## config.mk

```make
export PLATFORM = ihp-sg13g2
export DESIGN_NAME = alu_arbiter
export DESIGN_NICKNAME = d
export VERILOG_FILES = /design/src/rtl/alu_arbiter.sv
export SDC_FILE = /design/constraint.sdc
export NUM_CORES = 1
export LEC_CHECK = 0
export BUFFER_PORTS_ARGS = -buffer_cell sg13g2_buf_2
export CORE_AREA = 25 25 185 140
export CTS_BUF_LIST = sg13g2_buf_4
export DETAILED_ROUTE_END_ITERATION = 8
export DIE_AREA = 0 0 210 165
export GPL_ROUTABILITY_DRIVEN = 0
export PLACE_DENSITY = 0.8
export SYNTH_ARGS = -nofsm -noshare
export SYNTH_HDL_FRONTEND = slang
export SYNTH_SLANG_ARGS = --single-unit
```

## constraint.sdc

```tcl
create_clock -name clk -period 1.6 [get_ports clk]
set_input_delay 0.4 -clock clk [delete_from_list [all_inputs] [get_ports clk]]
set_output_delay 0.4 -clock clk [all_outputs]
set_load 0.02 [all_outputs]
```

## src/rtl/alu_arbiter.sv

```systemverilog
// alu_arbiter: shares one ALU between two requesters, one op in flight.
// Define ALU_ARB_FIXED_PRIO_EN to make requester 0 always win contention.
module alu_arbiter #(
    parameter int WIDTH   = 16,
    parameter int ALU_LAT = 1
) (
    input  logic             clk,
    input  logic             reset,

    input  logic             req0_valid,
    output logic             req0_ready,
    input  logic [WIDTH-1:0] req0_A,
    input  logic [WIDTH-1:0] req0_B,
    input  logic [WIDTH-1:0] req0_Imm,
    input  logic             req0_ALUsrc,
    input  logic [2:0]       req0_ALUop,
    output logic             rsp0_valid,
    output logic [WIDTH-1:0] rsp0_ALUout,
    output logic             rsp0_AltB,

    input  logic             req1_valid,
    output logic             req1_ready,
    input  logic [WIDTH-1:0] req1_A,
    input  logic [WIDTH-1:0] req1_B,
    input  logic [WIDTH-1:0] req1_Imm,
    input  logic             req1_ALUsrc,
    input  logic [2:0]       req1_ALUop,
    output logic             rsp1_valid,
    output logic [WIDTH-1:0] rsp1_ALUout,
    output logic             rsp1_AltB,

    output logic [WIDTH-1:0] alu_A,
    output logic [WIDTH-1:0] alu_B,
    output logic [WIDTH-1:0] alu_Imm,
    output logic             alu_ALUsrc,
    output logic [2:0]       alu_ALUop,
    input  logic [WIDTH-1:0] alu_ALUout,
    input  logic             alu_AltB,

    output logic             busy
);

    typedef enum logic [1:0] {
        IDLE,
        HOLD,
        RESP
    } state_t;

    localparam logic [2:0] CNT_INIT = 3'(ALU_LAT - 1);

    state_t     state;
    state_t     state_nxt;
    logic       owner;
    logic [2:0] cnt;
    logic       grant0;
    logic       grant1;
    logic       accept;
    logic       capture;

`ifndef ALU_ARB_FIXED_PRIO_EN
    logic       prio;
`endif

    // Grants are gated by reset so nothing is accepted while it is held.
    always_comb begin
        grant0 = 1'b0;
        grant1 = 1'b0;
        if (state == IDLE && !reset) begin
`ifdef ALU_ARB_FIXED_PRIO_EN
            grant0 = req0_valid;
            grant1 = req1_valid && !req0_valid;
`else
            if (req0_valid && req1_valid) begin
                grant0 = !prio;
                grant1 = prio;
            end else begin
                grant0 = req0_valid;
                grant1 = req1_valid;
            end
`endif
        end
    end

    assign accept  = grant0 | grant1;
    assign capture = (state == HOLD) && (cnt == 3'd0);

    always_comb begin
        state_nxt = state;
        case (state)
            IDLE:    if (accept) state_nxt = HOLD;
            HOLD:    if (cnt == 3'd0) state_nxt = RESP;
            RESP:    state_nxt = IDLE;
            default: state_nxt = IDLE;
        endcase
    end

    always_ff @(posedge clk) begin
        if (reset) begin
            state <= IDLE;
            owner <= 1'b0;
            cnt   <= 3'd0;
        end else begin
            state <= state_nxt;
            if (accept) begin
                owner <= grant1;
                cnt   <= CNT_INIT;
            end else if (state == HOLD && cnt != 3'd0) begin
                cnt <= cnt - 3'd1;
            end
        end
    end

`ifndef ALU_ARB_FIXED_PRIO_EN
    // The side that just won loses the next contention.
    always_ff @(posedge clk) begin
        if (reset) begin
            prio <= 1'b0;
        end else if (accept) begin
            prio <= grant0;
        end
    end
`endif

    // ALU pins only change on acceptance, so they stay quiet while idle.
    always_ff @(posedge clk) begin
        if (reset) begin
            alu_A      <= '0;
            alu_B      <= '0;
            alu_Imm    <= '0;
            alu_ALUsrc <= 1'b0;
            alu_ALUop  <= 3'd0;
        end else if (accept) begin
            alu_A      <= grant1 ? req1_A      : req0_A;
            alu_B      <= grant1 ? req1_B      : req0_B;
            alu_Imm    <= grant1 ? req1_Imm    : req0_Imm;
            alu_ALUsrc <= grant1 ? req1_ALUsrc : req0_ALUsrc;
            alu_ALUop  <= grant1 ? req1_ALUop  : req0_ALUop;
        end
    end

    always_ff @(posedge clk) begin
        if (reset) begin
            rsp0_ALUout <= '0;
            rsp0_AltB   <= 1'b0;
            rsp1_ALUout <= '0;
            rsp1_AltB   <= 1'b0;
        end else if (capture) begin
            if (owner) begin
                rsp1_ALUout <= alu_ALUout;
                rsp1_AltB   <= alu_AltB;
            end else begin
                rsp0_ALUout <= alu_ALUout;
                rsp0_AltB   <= alu_AltB;
            end
        end
    end

    assign req0_ready = grant0;
    assign req1_ready = grant1;
    assign rsp0_valid = (state == RESP) && !owner && !reset;
    assign rsp1_valid = (state == RESP) && owner && !reset;
    assign busy       = (state != IDLE);

endmodule
```

Word-level counts from Yosys, hierarchy flattened:

Cells that the tools add are included.

* add/subtract/negate cells: 1
* eq/ne operators: 4
* mux-type cells: 12
* reduce and logical (&&, ||, !) cells: 19
* bitwise logic cells: 2

Operator list (count)
* $mux W16: 3
* $logic_and A1 B1 Y1: 8
* $reduce_and A2 Y1: 3
* $mux W1: 5
* $mux W2: 2
* $pmux W2 S2: 1
* $logic_not A1 Y1: 3
* $logic_not A3 Y1: 1
* $mux W3: 1
* $reduce_bool A3 Y1: 1
* $sub A3 B1 Y3 const B: 1
* $eq A2 B1 Y1 const B: 1
* $eq A2 B2 Y1 const B: 1
* $logic_not A2 Y1: 1
* $ne A2 B1 Y1 const B: 1
* $ne A2 B2 Y1 const B: 1
* $reduce_bool A2 Y1: 1
* $reduce_or A2 Y1: 1
* $not A1 Y1: 1
* $or A1 B1 Y1: 1

* output and inout port bits: 91
* input bits: 125
* flip-flop bits (word level): 93
* word-level logic and storage cells: 51

Depth between registers and ports, before layout:

* depth after elaboration: 6
* depth in mapped cells: 7
* depth with buffers taken out: 5

Worst setup path after synthesis:

Ideal clock, no wire load.

* path kind: in2out
* from: input req0_valid
* to: output req1_ready
* path slack: 0.270 ns
* cell stages on the path: 5
* arrival time: 0.930 ns
* buffers on the path: 2
* required time: 1.200 ns
* path through: nand2b_1 -> and2_1 -> buf_2 -> buf_2 -> and2_1

* longest elaborated chain between the ends: 3

Ends and longest elaborated chain
* from (decl): line 10 `input logic req0_valid,`
* $logic_and A1 B1 Y1: line 73 `if (req0_valid && req1_valid) begin`
* $mux W1: line 73
* $mux W1: line 68 `if (state == IDLE && !reset) begin`
* to (decl): line 22 `output logic req1_ready,`

Every way passes these cells.

Worst setup path after layout:

* from: register state[0]
* to: output req0_ready

* longest elaborated chain between the ends: 3

Ends and longest elaborated chain
* from (decl): line 51 `state_t state;`
* from (signal assigned): line 103 `state <= state_nxt;`
* $logic_not A2 Y1: line 68
* $logic_and A1 B1 Y1: line 68
* $mux W1: line 68
* to (decl): line 11 `output logic req0_ready,`

Every way passes these cells.

==> results.cfg <==
[timing]
maxSlewViolCount = 0
tns_ps = 0
hold_violations = 0
whs_ps = 279.6
fmax_mhz = 687.0
worst_pin_slew_ps = 358.9
clock_skew_ps = 4.649
drv_fanout = 1
rsz0062_at_grt = no
setup_viol_count_final = 0
relSlewSlack = 0.8568
period_share = 0.9097
min_period_ps = 1456

[detailed_routing]
wl_metal2_um = 11150
drtIter0Drc = 136
ant_nets = 0
first_pass_iters = 4
routed_wl_um = 20960
wl_metal4_um = 210
detail_route.vias_per_cell = 5.091
metal3_length_um = 9602
post-route-drc-count = 0
vias = 3879
wire_per_inst_um = 27.51

[floorplanning]
n_tap_cell = 0
die_h_um = 165
core_area_mm2 = 0.01807
ios = 216
initial_core_util = 0.4754
die_x_um = 210
dieArea_mm2 = 0.03465
rows = 30

[synthesis]
synth_warnings = 1
synth_cells = 428
synth_area_per_cell_um2 = 20.07
ys_seq_area_frac = 0.5303
netlist_area_mm2 = 0.008591
yosysUniqueCellTypes = 28
ys_ff_latch = 93

[min_path]
worst_hold_path_type = in -> reg

[power_and_ir_drop]
p_clk_frac = 0.169
seq_power_share = 0.658
total_switching_power_mw = 0.9878
combPwrFrac = 0.172
p_leak_nw = 486.0
p_int_mw = 4.251
power_density_mw_per_mm2 = 457.5
switching_share = 0.1885
peakVddDrop_mv = 5.501

[clock_tree]
cts_hold_buf = 0
clock_sinks = 93
clock_latency_ps = 290
cts_setup_buffers = 0
htreeDepth = 4
cts_buffer_depth = 2
cts.clk_slew.worst_paths_ps = 50
cts_resized = 0
cts_tree = done
cts-root-buf = buf_4
numCtsBuffers = 17

[grt]
antenna_found_initial = 0
grt_start_max_net_pins = 17
grtUsagemetal3 = 0.1325
grt_util_metal2 = 0.1895
grt.total_usage = 0.07878
grt_pass1_wl_um = 30320
metal4_usage = 0
grt_pass1_vias = 4257
top_usage_layer = Metal2
globalRoute.totalOverflow = 0

[critical_path]
start_kind = register
crit_arrival_ps = 1060
endpoint_kind = output pin
critPathSlowestCell = dfrbpq_1
slowest_delay_ps = 220
path_buf_inv = 2
critPathKind = reg -> out
critPathMaxFanout = 5
critPathTopFamily = simple AND/OR/NAND/NOR gates
crit_required_ps = 1200
crit_chain = nor2_2 -> inv_2 -> nor2_1 -> and3_1 -> buf_2

[outcome]
failed_checks = fanout limit
outcome = finished, violations left

[cells_and_area]
fin_nets = 886
areaGrowthSynthToFinish_pct = 33.31
drive_above_1_share = 0.3491
n_antenna_cell = 0

[placed_design]
hpwl_um = 17930
port_buffers = 215

[run]
cap_viol_max_count = 0
[state kept, by name, summed over array words and instances, names as in the netlist]
register and cells:
alu_B 16, owner 1, rsp1_ALUout 16, rsp0_ALUout 16
state 2, rsp1_AltB 1, prio 1, rsp0_AltB 1
alu_ALUsrc 1, cnt 3, alu_Imm 16, alu_A 16
alu_ALUop 3
[layer usage]
| layer | vias to the layer above | part of all wire |
|---|---|---|
| Metal1 | 2083 | - |
| Metal2 | 1756 | 0.53 |
| Metal3 | 40 | 0.46 |
| Metal4 | 0 | 0.010 |
| Metal5 | - | 0 |
[final timing paths]
kind,to,depth (start not counted),slack [ps],startpoint
worst max-delay path,req0_ready,5,140,state[0]
worst min-delay path,rsp0_ALUout[12],3,280,alu_ALUout[12]
worst max register to register,alu_B[6],7,300,state[0]
worst min register to register,rsp0_ALUout[4],2,300,rsp0_ALUout[4]
[worst register-to-register path: cells and delay by family (launching register included)]
family / cells / stage delay (ps)
buffers and inverters: 3 / 420
and+or+nand+nor: 2 / 240
AOI/OAI and AO/OA: 1 / 120
DFF: 1 / 220
muxes: 1 / 180
[cells in the final DEF (no fill, tap or decap), drive strengths merged]
cell,synthesis,layout
or2,1,1
and2,3,3
or4,1,1
nor2,9,9
nand2b,4,4
nand4,1,1
dfrbpq,93,93
inv,3,6
mux2,104,104
and3,1,1
tiehi,1,93
a22oi,1,1
nor4,1,1
a21oi,36,36
and4,1,1
nor3,4,4
buf,32,271
nand2,72,72
o21ai,5,5
nor2b,55,55
[cell type report]
class / count / area [um2]
Tie cell: 93 / 675.0
Clock inverter: 3 / 16.33
Inverter: 3 / 18.14
Multi-Input combinational cell: 299 / 3640
Clock buffer: 17 / 246.8
Fill cell: 890 / 6619
Sequential cell: 93 / 4556
Timing Repair Buffer: 254 / 2301
[cell usage after synthesis (all sizes together)]
cell type	instances	area share
mux2	104	0.22
dfrbpq	93	0.53
nand2	72	0.065
nor2b	55	0.058
a21oi	36	0.044
buf	32	0.043
nor2	9	0.0080
o21ai	5	0.0053
nand2b	4	0.0049
nor3	4	0.0042
and2	3	0.0032
inv	3	0.0021
a22oi	1	0.0013
and3	1	0.0015
and4	1	0.0017
nand4	1	0.0013
nor4	1	0.0025
or2	1	0.0011
or4	1	0.0017
tiehi	1	0.00084
[per-stage QoR]
stage	power [mW]	utilization	area [um2]	worst slack [ps]	cells
finish	5.240	0.6337	11450	144.5	762
global route	5.439	0.6337	11450	16.57	762
CTS	5.278	0.6337	11450	115.6	762
detailed placement	4.400	0.6192	11190	131.8	742
global placement	4.375	0.6192	11190	158.8	742
floorplan	4.047	-	9259	269.8	520
[cell families (layout without fill, tap and decap cells)]
logic type | after synthesis | in the layout | share of synthesized area
AO/OA/AOI/OAI | 42 | 42 | 0.05089
buffers and inverters | 35 | 277 | 0.04520
flip-flops | 93 | 93 | 0.5303
multiplexers | 104 | 104 | 0.2196
other | 1 | 93 | 0.0008448
AND/OR/NAND/NOR | 153 | 153 | 0.1531
[power groups by stage]
stage,Clock [mW],Sequential [mW],Combinational [mW]
floorplan,0,3.58,0.466
global placement,0,3.48,0.890
detailed placement,0,3.49,0.907
CTS,0.918,3.45,0.910
global route,1.00,3.46,0.977
finish,0.888,3.45,0.904
No activity file was read; power rests on OpenSTA's default activity.
